**src/rtl/uart_rx.sv**
```systemverilog
// uart_rx: UART receiver that synchronises the line, samples each bit at mid-bit and assembles LSB-first words.
// Define UART_RX_PARITY_EN to add an even-parity bit before the stop bit and the parity_err_o output.
`ifndef UART_DATA_WIDTH
`define UART_DATA_WIDTH 8
`endif
module uart_rx #(
    parameter int CLKS_PER_BIT = 104,
    parameter int SYNC_STAGES  = 2
) (
    input  logic                        clk_i,
    input  logic                        rst_ni,
    input  logic                        serial_i,
    output logic [`UART_DATA_WIDTH-1:0] data_o,
    output logic                        data_v_o,
    output logic                        frame_err_o,
`ifdef UART_RX_PARITY_EN
    output logic                        parity_err_o,
`endif
    output logic                        busy_o
);
    localparam int DW = `UART_DATA_WIDTH;
    localparam int TW = $clog2(CLKS_PER_BIT);
    localparam logic [TW-1:0] T_LAST = TW'(CLKS_PER_BIT - 1);
    localparam logic [TW-1:0] T_HALF = TW'(CLKS_PER_BIT / 2 - 1);
    localparam logic [2:0] LAST_BIT = 3'(DW - 1);

    typedef enum logic [2:0] {
        IDLE,
        START,
        DATA,
`ifdef UART_RX_PARITY_EN
        PARITY,
`endif
        STOP,
        BREAK
    } state_e;

    state_e                 state_q, state_d;
    logic [SYNC_STAGES-1:0] sync_q, sync_d;
    logic [TW-1:0]          timer_q, timer_d;
    logic [2:0]             bit_idx_q, bit_idx_d;
    logic [DW-1:0]          shift_q, shift_d;
    logic [DW-1:0]          data_q, data_d;
    logic                   data_v_q, data_v_d;
    logic                   frame_err_q, frame_err_d;
    logic                   s_line, half, last, stop_ok, word_ok;
`ifdef UART_RX_PARITY_EN
    logic                   parity_q, parity_d;
    logic                   parity_err_q, parity_err_d;
`endif

    assign s_line = sync_q[SYNC_STAGES-1];
    assign half   = timer_q == T_HALF;
    assign last   = timer_q == T_LAST;

    always_ff @(posedge clk_i or negedge rst_ni) begin
        if (!rst_ni) begin
            state_q      <= IDLE;
            sync_q       <= '1;
            timer_q      <= '0;
            bit_idx_q    <= '0;
            shift_q      <= '0;
            data_q       <= '0;
            data_v_q     <= 1'b0;
            frame_err_q  <= 1'b0;
`ifdef UART_RX_PARITY_EN
            parity_q     <= 1'b0;
            parity_err_q <= 1'b0;
`endif
        end else begin
            state_q      <= state_d;
            sync_q       <= sync_d;
            timer_q      <= timer_d;
            bit_idx_q    <= bit_idx_d;
            shift_q      <= shift_d;
            data_q       <= data_d;
            data_v_q     <= data_v_d;
            frame_err_q  <= frame_err_d;
`ifdef UART_RX_PARITY_EN
            parity_q     <= parity_d;
            parity_err_q <= parity_err_d;
`endif
        end
    end

    always_comb begin
        state_d = state_q;
        case (state_q)
            IDLE:    state_d = s_line ? IDLE : START;
            START:   if (half) state_d = s_line ? IDLE : DATA;
`ifdef UART_RX_PARITY_EN
            DATA:    if (last && bit_idx_q == LAST_BIT) state_d = PARITY;
            PARITY:  if (last) state_d = STOP;
`else
            DATA:    if (last && bit_idx_q == LAST_BIT) state_d = STOP;
`endif
            STOP:    if (last) state_d = s_line ? IDLE : BREAK;
            BREAK:   if (s_line) state_d = IDLE;
            default: state_d = IDLE;
        endcase
    end

    always_comb begin
        sync_d    = {sync_q[SYNC_STAGES-2:0], serial_i};
        timer_d   = (state_q == IDLE || state_q == BREAK || last || (state_q == START && half)) ? '0 : timer_q + 1'b1;
        bit_idx_d = (state_q == START && half) ? '0 : (state_q == DATA && last) ? bit_idx_q + 1'b1 : bit_idx_q;
        shift_d   = (state_q == DATA && last) ? {s_line, shift_q[DW-1:1]} : shift_q;
        stop_ok   = state_q == STOP && last && s_line;
`ifdef UART_RX_PARITY_EN
        parity_d     = (state_q == PARITY && last) ? s_line : parity_q;
        word_ok      = stop_ok && !(^shift_q ^ parity_q);
        parity_err_d = stop_ok && (^shift_q ^ parity_q);
`else
        word_ok      = stop_ok;
`endif
        data_d      = word_ok ? shift_q : data_q;
        data_v_d    = word_ok;
        frame_err_d = state_q == STOP && last && !s_line;
    end

    assign data_o      = data_q;
    assign data_v_o    = data_v_q;
    assign frame_err_o = frame_err_q;
    assign busy_o      = state_q != IDLE;
`ifdef UART_RX_PARITY_EN
    assign parity_err_o = parity_err_q;
`endif
endmodule
```
**config.mk**
```make
export PLATFORM = asap7
export DESIGN_NAME = uart_rx
export DESIGN_NICKNAME = d
export VERILOG_FILES = /design/src/rtl/uart_rx.sv
export SDC_FILE = /design/constraint.sdc
export NUM_CORES = 1
export LEC_CHECK = 0
export ABC_AREA = 0
export ABC_CLOCK_PERIOD_IN_PS = 250
export BUFFER_PORTS_ARGS = -buffer_cell BUFx2_ASAP7_75t_R
export CORE_ASPECT_RATIO = 0.9
export CORE_MARGIN = 1
export CORE_UTILIZATION = 40
export CORNER = TC
export CTS_CLUSTER_DIAMETER = 20
export DETAILED_ROUTE_END_ITERATION = 7
export PLACE_DENSITY = 0.71
export SYNTH_ARGS = -nofsm -noshare
export SYNTH_HDL_FRONTEND = slang
export SYNTH_SLANG_ARGS = --single-unit
```
**constraint.sdc**
```tcl
# times in ps, capacitances in fF
create_clock -name clk_i -period 250 [get_ports clk_i]
set_clock_uncertainty 15 [all_clocks]
set_input_delay 25 -clock clk_i [delete_from_list [all_inputs] [get_ports clk_i]]
set_output_delay 25 -clock clk_i [all_outputs]
set_load 0.5 [all_outputs]
```
Word level (Yosys, flattened, before mapping) --
Index checks and enable logic that the tools add are counted.
Cells by class: add/sub/neg operators 2, equality and inequality tests 11, reduce and logical (&&, ||, !) cells 14, mux-type cells 11, multipliers 0, div/mod/pow operators 0, shifts and indexed selects 0, $lt $le $gt $ge 0, bitwise operators 0
Operators with widths (count):
- 3-bit 2-to-1 mux | 7
- 3-bit case mux with 5 select lines | 1
- 2-bit != test (second input constant) | 4
- 7-bit by 1-bit adder with 7-bit output (second input constant) | 1
- 7-bit by 6-bit == test with 1-bit output (second input constant) | 1
- 7-bit == test (second input constant) | 1
- 7-bit 2-to-1 mux | 1
- 3-bit by 2-bit == test with 1-bit output (second input constant) | 2
- 3-bit == test (second input constant) | 2
- 1-bit logical AND | 6
- 4-bit AND reduction | 1
- 3-bit by 1-bit adder with 3-bit output (second input constant) | 1
- 3-bit by 1-bit == test with 1-bit output (second input constant) | 1
- 3-bit zero test | 1
- 1-bit logical OR | 3
- 3-bit nonzero test | 1
- 2-bit 2-to-1 mux | 1
- 2-bit nonzero test | 1
- 1-bit zero test | 1
- 1-bit 2-to-1 mux | 1
Word-level totals: flip-flop bits (word level) 33, memory bits (read-only) 0, logic and storage cells 46, memories kept 0, latch bits 0, output and inout port bits 11, memory bits (writable) 0, bits of input ports 3

Logic depth before layout (Yosys ltp) --
Gate-level depths: netlist (run 1).
depth after elaboration 5, depth in mapped cells 6, depth with buffers taken out 4

Worst setup path before layout (run 1) --
Ideal clock, no wire load.
kind register -> register, start point register timer_q[2], end point register data_q[0] (netlist: data_o[0]), arrival time 240.9 ps, stages on the path, launching flop included 6, slack -31.4 ps, library setup time 25.5 ps, buffers on the path 1, clock period less this slack 281.4 ps, cells stage by stage DFFASRHQNx1 > OR3x1 > OR5x1 > BUFx6f > OA21x2 > AOI21x1
Between the ends: word-level cells in the longest chain between the ends 3
RTL lines:
- start: declaration | RTL line 40 | logic [TW-1:0] timer_q, timer_d;
- start signal: assignment | RTL line 73 | timer_q <= timer_d;
- 7-bit == test | RTL line 54 | assign last = timer_q == T_LAST;
- 1-bit logical AND (2 in a row) | RTL line 108 | stop_ok = state_q == STOP && last && s_line;
- end signal: assignment | RTL line 76 | data_q <= data_d;
- end: declaration | RTL line 43 | logic [DW-1:0] data_q, data_d;
No other way between the ends. A chain may end at the register's enable or synchronous reset.

Worst setup path in the final report (run 1) --
start point register timer_q[1], end point register data_q[4] (netlist: data_o[4])
The elaborated chain is that of the path after synthesis.

==> impl_metrics.yaml, run 1 <==
run_status:
  outcome: "complete, but fails checks"
  failed_checks: "setup timing"
floorplan:
  die_y_um: 9.29
  design.die.area_sq_um: 93.7
  rows: 26
  io_pins: 14
  die_w_um: 10.1
  start_util: 0.418
  core-area_sq_um: 56.5
timing:
  slew_viol_final: 0
  post-route-period-util: 1.03
  whs_ps: 7.55
  worst_slack_ps: -8.18
  worst_slew_margin_rel: 0.577
  fin_crit_ps: 258
  hold_viol_final: 0
  rsz0062_at_grt: "yes"
  max_freq_ghz: 3.87
  finalSetupViolCount: 13
  tightest_slew_ps: 136
routing:
  ant_nets: 0
  routed-wl-m4_um: 30
  wl_m3_um: 213
  dr_total_vias: 1688
  drc: 0
  routed_wl_um: 414
  routedWlPerCell_um: 1.41
  drtIter0Drc: 24
  dr.pass1.iters: 3
  vias_per_cell: 5.74
  wl_m2_um: 158
clocking:
  clk_pin_slew_ps: 33
  clk_latency_ps: 52
  cts_num_sinks: 33
  h-tree-depth: 2
  cts_buffers: 5
  cts_buffer_depth: 2
  tritoncts: "built"
  cts_root_buf: "BUFx2"
worst_hold_path:
  hp-class: "in2async"
pwr:
  leakagePower_nw: 28.1
  peakVddDrop_mv: 1.96
  pwr_density_cell_mw_per_mm2: 6060
  design_power_total_uw: 192
worst_setup_path:
  crit_family: "simple AND/OR/NAND/NOR gates"
  critPathSlowestCell: "DFFASRHQNx1"
  start_kind: "flop"
  criticalPathCategory: "reg2reg"
  critical_path.cell_chain: "OR3x1, OR5x1, BUFx3, OA21x2, AOI21x1"
  r2r_slack_ps: -8
  ff2ff_path_depth: 5
  critical_path_required_ps: 269
  r2r-end: "data_o[4]"
  critPathBufInv: 1
  timing.rr.start: "timer_q[1]"
  critPathCaptureType: "flop"
  slowest_delay_ps: 66
  critPathLaunch: "timer_q[1]"
  critPathMaxFanout: 5
  cp_data_arrival_time_ps: 277
logic_synthesis:
  syn_avg_cell_area_sq_um: 0.154
  yosys.area.top_type_share: 0.530
  syn_inst: 153
  async_reset_ff_frac: 1.00
  yosys-top-cells-area: "DFFASRHQNx1 (53%), AOI21x1 (8.4%), AND3x1 (7.8%)"
  ys_ff_latch: 33
  yosysWarnings: 1
  synth_top_area_cell: "DFFASRHQNx1"
  synth_area_sq_um: 23.6
  yosysMostFrequentCell: "DFFASRHQNx1"
  yosys-top-cells-count: "DFFASRHQNx1 (33), INVx1 (23), AND3x1 (21)"
  synth.distinct_cells: 29
  yosysSeqAreaShare: 0.530
  ys_dominant_reg_cell: "DFFASRHQNx1"
global_routing:
  m4_usage: 0.0199
  overflow: 0
  grt_pass1_vias: 1532
  m2_usage: 0.134
  grt_pass1_wl_um: 698
  m3_usage: 0.115
  grt_start_max_net_pins: 32
  gr-max-usage-layer: "M2"
  track_usage: 0.0591
placed_design:
  portBuffers: 13
  gp_congestion: 0.515
  dp_hpwl_um: 295
layout:
  drive_gt1_frac: 0.360
  multiInputGateArea_sq_um: 9.71
  nets: 245
  n_antenna_cell: 0
  area_growth_pct: 34.6
  regArea_sq_um: 12.5
  fillers: 322
job:
  maxCapViolCount: 0
==> worst max-delay path by stage <==
| stage | endpoint | cells after the start |
|---|---|---|
| final | data_o[4] | 5 |
| after global routing | data_o[6] | 5 |
| after CTS | data_o[6] | 5 |
| after detailed placement | data_o[6] | 5 |
| after global placement | bit_idx_q[1] | 6 |
| after floorplan | data_o[0] | 5 |
==> cell usage in the layout (no fill, tap or decap), drive strengths merged <==
master,instances
OR2,2
AO21,5
AOI21,17
DFFASRHQN,33
AO31,1
OR3,5
OR4,4
AO22,1
NAND2,5
XOR2,1
AO32,1
AND2,4
OA211,2
NOR2,3
OAI21,2
NOR3,1
NAND3,1
TIEHI,33
XNOR2,1
AOI221,1
OA21,8
AND3,21
OR5,2
AND5,1
INV,24
BUF,63
==> repair_timing <==
item,4_1_cts,5_1_grt
resized for setup,1,3
gates cloned,0,1
pin swaps,11,13
endpoints found under the hold margin,32,1
setup buffers,7,4
endpoints found under the setup margin,30,30
hold buffers,8,1
==> flip-flops by register name, indices dropped and copies added, names as in the netlist <==
| name | count |
|---|---|
| state_q | 3 |
| timer_q | 7 |
| frame_err_o | 1 |
| data_v_o | 1 |
| sync_q | 2 |
| bit_idx_q | 3 |
| shift_q | 8 |
| data_o | 8 |
==> worst reg2reg max path, stage delays in order (launching register included) <==
cell and delay (ps):
DFFASRHQNx1 66, OR3x1 35, OR5x1 57, BUFx3 31, OA21x2 26, AOI21x1 12
==> cell families after synthesis <==
family,count (synthesis),synth area share
AND/OR/NAND/NOR,48,0.193
AO/OA/AOI/OAI,38,0.186
flip-flops,33,0.530
buffers and inverters,31,0.0754
XOR/XNOR,2,0.0136
other,1,0.00185
==> where the power goes <==
group / leakage (nW) / internal, mW / switching (mW)
combinational: 22.5 / 0.00258 / 0.00773
sequential: 4.91 / 0.0906 / 0.000188
clock: 0.725 / 0.0387 / 0.0523
total: 28.1 / 0.132 / 0.0603
==> routing by layer <==
| layer | vias to the layer above | part of all wire |
|---|---|---|
| M1 | 661 | - |
| M2 | 944 | 0.38 |
| M3 | 68 | 0.51 |
| M4 | 15 | 0.072 |
| M5 | 0 | 0.029 |
| M6 | 0 | 0 |
| M7 | - | 0 |
==> through the flow <==
step	area (sq um)	util	worst slack [ps]	TNS [ps]	instances
5_1_grt	31.7	0.562	-15.4	-192	294
3_3_place_gp	29.2	0.516	-7.83	-113	267
6_report	31.7	0.562	-8.18	-83.0	294
2_1_floorplan	25.2	-	-26.6	-277	185
4_1_cts	31.0	0.549	-8.88	-78.6	289
3_5_place_dp	29.2	0.516	-9.73	-145	267
==> cell type report <==
cell class / instances / area share
clock buffers: 6 / 0.0179
tie cells: 33 / 0.0455
well taps: 52 / 0.0478
clock inverters: 1 / 0.00230
flip-flops and latches: 33 / 0.394
multi-input cells: 89 / 0.306
inverters: 23 / 0.0317
repair buffers: 57 / 0.155
Power figures use the tool's default switching activity.
==> run 2, diff against run 1 <==
CORE_MARGIN = unset   (was 1)
CORE_UTILIZATION = 48   (was 40)
PLACE_DENSITY = 0.8   (was 0.71)
==> run 2 against run 1 <==
Net effect: the flow still finishes with violations (setup timing); largest power group unchanged; core utilization up 10 points; critical path type unchanged; via count is 2.4% higher; worst hold slack got worse by 3.6 ps.
==> impl_metrics.yaml, run 2 (synthesis gave the netlist of run 1 again) <==
global_routing:
  gr-max-usage-layer: "M2"
  m3_usage: 0.128
  grt_pass1_wl_um: 705
  track_usage: 0.0675
  grt_start_max_net_pins: 24
  grt_pass1_vias: 1556
  overflow: 0
  m2_usage: 0.154
  m4_usage: 0.0203
worst_setup_path:
  r2r_slack_ps: -7
  critPathCaptureType: "flop"
  slowest_delay_ps: 81
  critical_path_required_ps: 283
  critPathBufInv: 2
  crit_family: "flip-flops"
  critPathSlowestCell: "DFFASRHQNx1"
  critPathMaxFanout: 5
  critical_path.cell_chain: "INVx1, OR5x1, BUFx3, OA211x2, AO21x1"
  timing.rr.start: "timer_q[3]"
  criticalPathCategory: "reg2reg"
  ff2ff_path_depth: 5
  cp_data_arrival_time_ps: 289
  start_kind: "flop"
  r2r-end: "state_q[1]"
timing:
  fin_crit_ps: 257
  rsz0062_at_grt: "yes"
  tightest_slew_ps: 101
  post-route-period-util: 1.03
  slew_viol_final: 0
  hold_viol_final: 0
  max_freq_ghz: 3.90
  worst_slack_ps: -6.60
  finalSetupViolCount: 22
  worst_slew_margin_rel: 0.684
layout:
  layout_common_cells: "DFFASRHQNx1 (33), TIEHIx1 (33), BUFx3 (31)"
  drive_gt1_frac: 0.354
  nets: 242
  area_growth_pct: 33.7
  final_util: 0.663
  n_antenna_cell: 0
clocking:
  tritoncts: "built"
  cts_root_buf: "BUFx2"
  cts_num_sinks: 33
  clk_latency_ps: 52
  clk_pin_slew_ps: 32
  cts_buffers: 5
  cts_buffer_depth: 2
  h-tree-depth: 2
placed_design:
  portBuffers: 13
  gp_congestion: 0.505
  dp_hpwl_um: 288
routing:
  ant_nets: 0
  dr_total_vias: 1728
  drc: 0
  dr.pass1.iters: 2
  routed-wl-m4_um: 41
  routed_wl_um: 416
  wl_m3_um: 213
  routedWlPerCell_um: 1.44
  vias_per_cell: 6.00
  wl_m2_um: 148
  drtIter0Drc: 15
run_status:
  failed_checks: "setup timing"
  outcome: "complete, but fails checks"
pwr:
  seq_power_share: 0.430
  design_power_total_uw: 211
  p_int_uw: 149
  pwr-share-clk: 0.521
  pwr_density_cell_mw_per_mm2: 6700
  power.switching_uw: 62.5
  leakagePower_nw: 28.3
  peakVddDrop_mv: 2.61
  combPwrFrac: 0.049
  swShare: 0.296
worst_hold_path:
  min_to: "sync_q[0]"
  worstHoldPathCells: 4
  min_from: "serial_i"
  hp-class: "in2reg"
floorplan:
  rows: 24
  die_w_um: 9.39
  design.die.area_sq_um: 81.2
  io_pins: 14
  die_y_um: 8.65
  core-area_sq_um: 47.6
  start_util: 0.496
job:
  maxCapViolCount: 0
-- run 2: cell types whose count changed in the layout (fill, tap and decap cells not counted), sizes merged --
cell and change:
BUF -1, NOR2 -1
-- run 2: per-stage QoR --
step	instances	setup WS (ps)	hold WS, ps	cell area [sq um]	TNS, ps
final	288	-6.60	3.95	31.5	-66.7
after global routing	288	-13.4	0.773	31.5	-243
after CTS	286	-8.71	2.79	31.2	-74.8
after detailed placement	260	-8.28	15.6	28.8	-160
after global placement	260	-6.18	15.6	28.8	-89.9
after floorplan	185	-26.6	-16.7	25.2	-277
-- run 2: cell type report --
class | count | area, sq um
Multi-Input combinational cell | 88 | 9.45
Inverter | 23 | 1.01
Sequential cell | 33 | 12.5
Fill cell | 253 | 16.1
Clock buffer | 7 | 0.773
Tap cell | 48 | 1.40
Timing Repair Buffer | 55 | 4.87
Tie cell | 33 | 1.44
Clock inverter | 1 | 0.0875
-- run 2: worst max path at each step --
stage | start | end | slack, ps | cells past startpoint
after floorplan | timer_q[2] | data_o[0] | -27 | 5
after global placement | timer_q[1] | data_o[7] | -6 | 5
after detailed placement | timer_q[0] | shift_q[4] | -8 | 7
after CTS | timer_q[0] | state_q[1] | -9 | 5
after global routing | timer_q[0] | shift_q[4] | -13 | 7
final | timer_q[3] | state_q[1] | -7 | 5
-- run 2: power by group through the flow --
stage | Combinational (mW) | Sequential, mW | Clock, mW
finish | 0.0104 | 0.0908 | 0.110
global route | 0.0114 | 0.0907 | 0.116
CTS | 0.0103 | 0.0908 | 0.111
detailed placement | 0.00819 | 0.0941 | 0
global placement | 0.00810 | 0.0941 | 0
floorplan | 0.00361 | 0.0943 | 0
-- run 2: repair_timing --
action                                  in CTS  in global routing
cloned                                       0                  0
endpoints found under the setup margin      28                 25
gates resized for setup                      0                  3
hold buffers                                 8                  0
setup buffers                               10                  2
endpoints found under the hold margin       26                  0
pin swaps                                    5                  8
-- run 2: worst min-delay path, cell delays in order --
cell and delay, ps:
BUFx2 15, BUFx2 17, BUFx2 17, BUFx2 17
-- run 2: routing by layer --
| layer | share of wire | vias up |
|---|---|---|
| M1 | - | 656 |
| M2 | 0.36 | 957 |
| M3 | 0.51 | 101 |
| M4 | 0.099 | 14 |
| M5 | 0.029 | 0 |
| M6 | 0 | 0 |
| M7 | 0 | - |
==> run 3, diff against run 2 <==
ABC_AREA = 1   (was 0)
==> run 3 against run 2 <==
Net effect: the flow still finishes with violations (setup timing); synthesized cell count rose by 12%; clock power fell by 14%; die area rose by 5.9%; maximum frequency fell by 3.1%; sequential share of layout area fell by 3.0 points; register-to-register slack got worse by 8 ps; area after synthesis rose by 7.5%; first-iteration DRC count rose by 73%; via count fell by 0.93%; flip-flop and latch count did not move; largest cell class unchanged.
==> impl_metrics.yaml, run 3 <==
logic_synthesis:
  syn_inst: 172
  synth_area_sq_um: 25.4
  yosys-top-cells-count: "DFFASRHQNx1 (33), INVx1 (27), NAND2x1 (22), NOR2x1 (22), OAI21x1 (19)"
  async_reset_ff_frac: 1.00
  syn_avg_cell_area_sq_um: 0.147
  yosysWarnings: 1
  yosys-top-cells-area: "DFFASRHQNx1 (49%), OAI21x1 (8.7%), NAND2x1 (7.6%)"
  yosysMostFrequentCell: "DFFASRHQNx1"
  yosys.area.top_type_share: 0.493
  synth_top_area_cell: "DFFASRHQNx1"
  yosysSeqAreaShare: 0.493
  ys_dominant_reg_cell: "DFFASRHQNx1"
  ys_ff_latch: 33
  synth.distinct_cells: 27
global_routing:
  track_usage: 0.0657
  grt_pass1_wl_um: 706
  overflow: 0
  grt_start_max_net_pins: 22
  grt_pass1_vias: 1654
layout:
  stdcell_count: 320
  layout_common_cells: "BUFx3 (39), DFFASRHQNx1 (33), TIEHIx1 (33)"
  area_growth_pct: 34.5
  nets: 272
  final_common_cell: "BUFx3"
  drive_gt1_frac: 0.374
  n_antenna_cell: 0
placed_design:
  dp_hpwl_um: 301
  post-place-cells: 293
  gp_congestion: 0.492
  portBuffers: 13
floorplan:
  die_y_um: 8.90
  die_w_um: 9.66
  start_util: 0.494
  design.die.area_sq_um: 86.0
  core-area_sq_um: 51.4
  io_pins: 14
  rows: 25
worst_setup_path:
  criticalPathCategory: "reg2reg"
  critPathMaxFanout: 6
  start_kind: "flop"
  ff2ff_path_depth: 7
  r2r-end: "timer_q[2]"
  timing.rr.start: "timer_q[1]"
  critical_path_required_ps: 269
  cp_data_arrival_time_ps: 284
  critPathCaptureType: "flop"
  r2r_slack_ps: -15
timing:
  worst_slack_ps: -14.7
  slew_viol_final: 0
  fin_tns_setup_ps: -218
  fin_crit_ps: 265
  finalSetupViolCount: 23
  max_freq_ghz: 3.78
  tightest_slew_ps: 96.7
  hold_viol_final: 0
  rsz0062_at_grt: "yes"
  worst_slew_margin_rel: 0.698
  post-route-period-util: 1.06
worst_hold_path:
  hp-class: "in2reg"
  min_to: "sync_q[0]"
  min_from: "serial_i"
  worstHoldPathCells: 4
clocking:
  cts_buffer_depth: 2
  cts_num_sinks: 33
  clk_latency_ps: 53
  h-tree-depth: 2
  cts_buffers: 5
  cts_root_buf: "BUFx2"
  tritoncts: "built"
  clk_pin_slew_ps: 33
job:
  maxCapViolCount: 0
routing:
  dr.pass1.iters: 2
  ant_nets: 0
  routedWlPerCell_um: 1.34
  routed_wl_um: 429
  drc: 0
  dr_total_vias: 1712
  drtIter0Drc: 26
  vias_per_cell: 5.35
pwr:
  pwr_density_cell_mw_per_mm2: 5740
  design_power_total_uw: 196
  leakagePower_nw: 32.3
  peakVddDrop_mv: 1.83
run_status:
  failed_checks: "setup timing"
  outcome: "complete, but fails checks"
==> run 3: what timing repair did <==
action                     4_1_cts  5_1_grt
hold buffers                     7        0
setup endpoints to repair       31       30
gates cloned                     1        1
setup buffers                    5        7
pin swaps                        6       15
hold endpoints to repair        22        0
gates resized for setup          8        8
==> run 3: how the worst max path moves through the flow <==
stage                       endpoint  cells after the start       start  slack (ps)
after detailed placement  timer_q[2]                      7  timer_q[4]         -17
after global placement    timer_q[6]                      7  timer_q[3]         -15
after global routing      timer_q[3]                      8  timer_q[5]         -20
final                     timer_q[2]                      7  timer_q[1]         -15
after CTS                  data_o[2]                      7  timer_q[0]         -11
after floorplan            data_o[7]                      8  timer_q[0]         -24
==> run 3: cell type report <==
cell class                      count  area [sq um]
Tap cell                           50          1.46
Sequential cell                    33          12.5
Multi-Input combinational cell    101          10.9
Inverter                           31          1.49
Tie cell                           33          1.44
Timing Repair Buffer               64          5.67
Clock inverter                      2         0.160
Clock buffer                        6         0.539
Fill cell                         270          17.3
==> run 3: stage by stage <==
step	area (sq um)	util	worst slack, ps	hold WS [ps]
floorplan	26.9	-	-23.7	-16.7
global placement	31.4	0.610	-14.8	15.4
detailed placement	31.4	0.610	-17.2	15.7
CTS	33.3	0.648	-11.3	3.08
global route	34.1	0.664	-20.3	0.449
finish	34.1	0.664	-14.7	3.64
==> run 3: where the power goes <==
part / total, mW / internal [mW] / switching (mW) / leakage (nW)
Sequential: 0.0907 / 0.0905 / 0.000226 / 4.91
Clock: 0.0946 / 0.0373 / 0.0573 / 0.759
Combinational: 0.0105 / 0.00269 / 0.00778 / 26.6
==> run 3: routing by layer <==
layer  track usage  wire length, um  part of all wire  up-vias
M7               0                0                 0        -
M6               0                0                 0        0
M5          0.0198                9             0.021        0
M4          0.0192               33             0.077       13
M3           0.131              227              0.53       70
M2           0.151              158              0.37      940
M1               -                -                 -      689
==> run 3: critical path: stages (launching register included) <==
cell and delay, ps:
DFFASRHQNx1 72, NOR2x2 22, BUFx3 23, AND2x2 20, NAND2x1 11, NOR2x1 15, OR3x2 50, AOI21x1 17
==> run 3: kinds of logic (layout without fill, tap and decap cells) <==
family	after synthesis	in the layout	synth area share
AOI/OAI and AO/OA	31	31	0.144
xor gates and xnor gates	4	4	0.0253
DFF	33	33	0.493
buffers and inverters	37	103	0.0920
other	1	33	0.00172
and+or+nand+nor	66	66	0.244
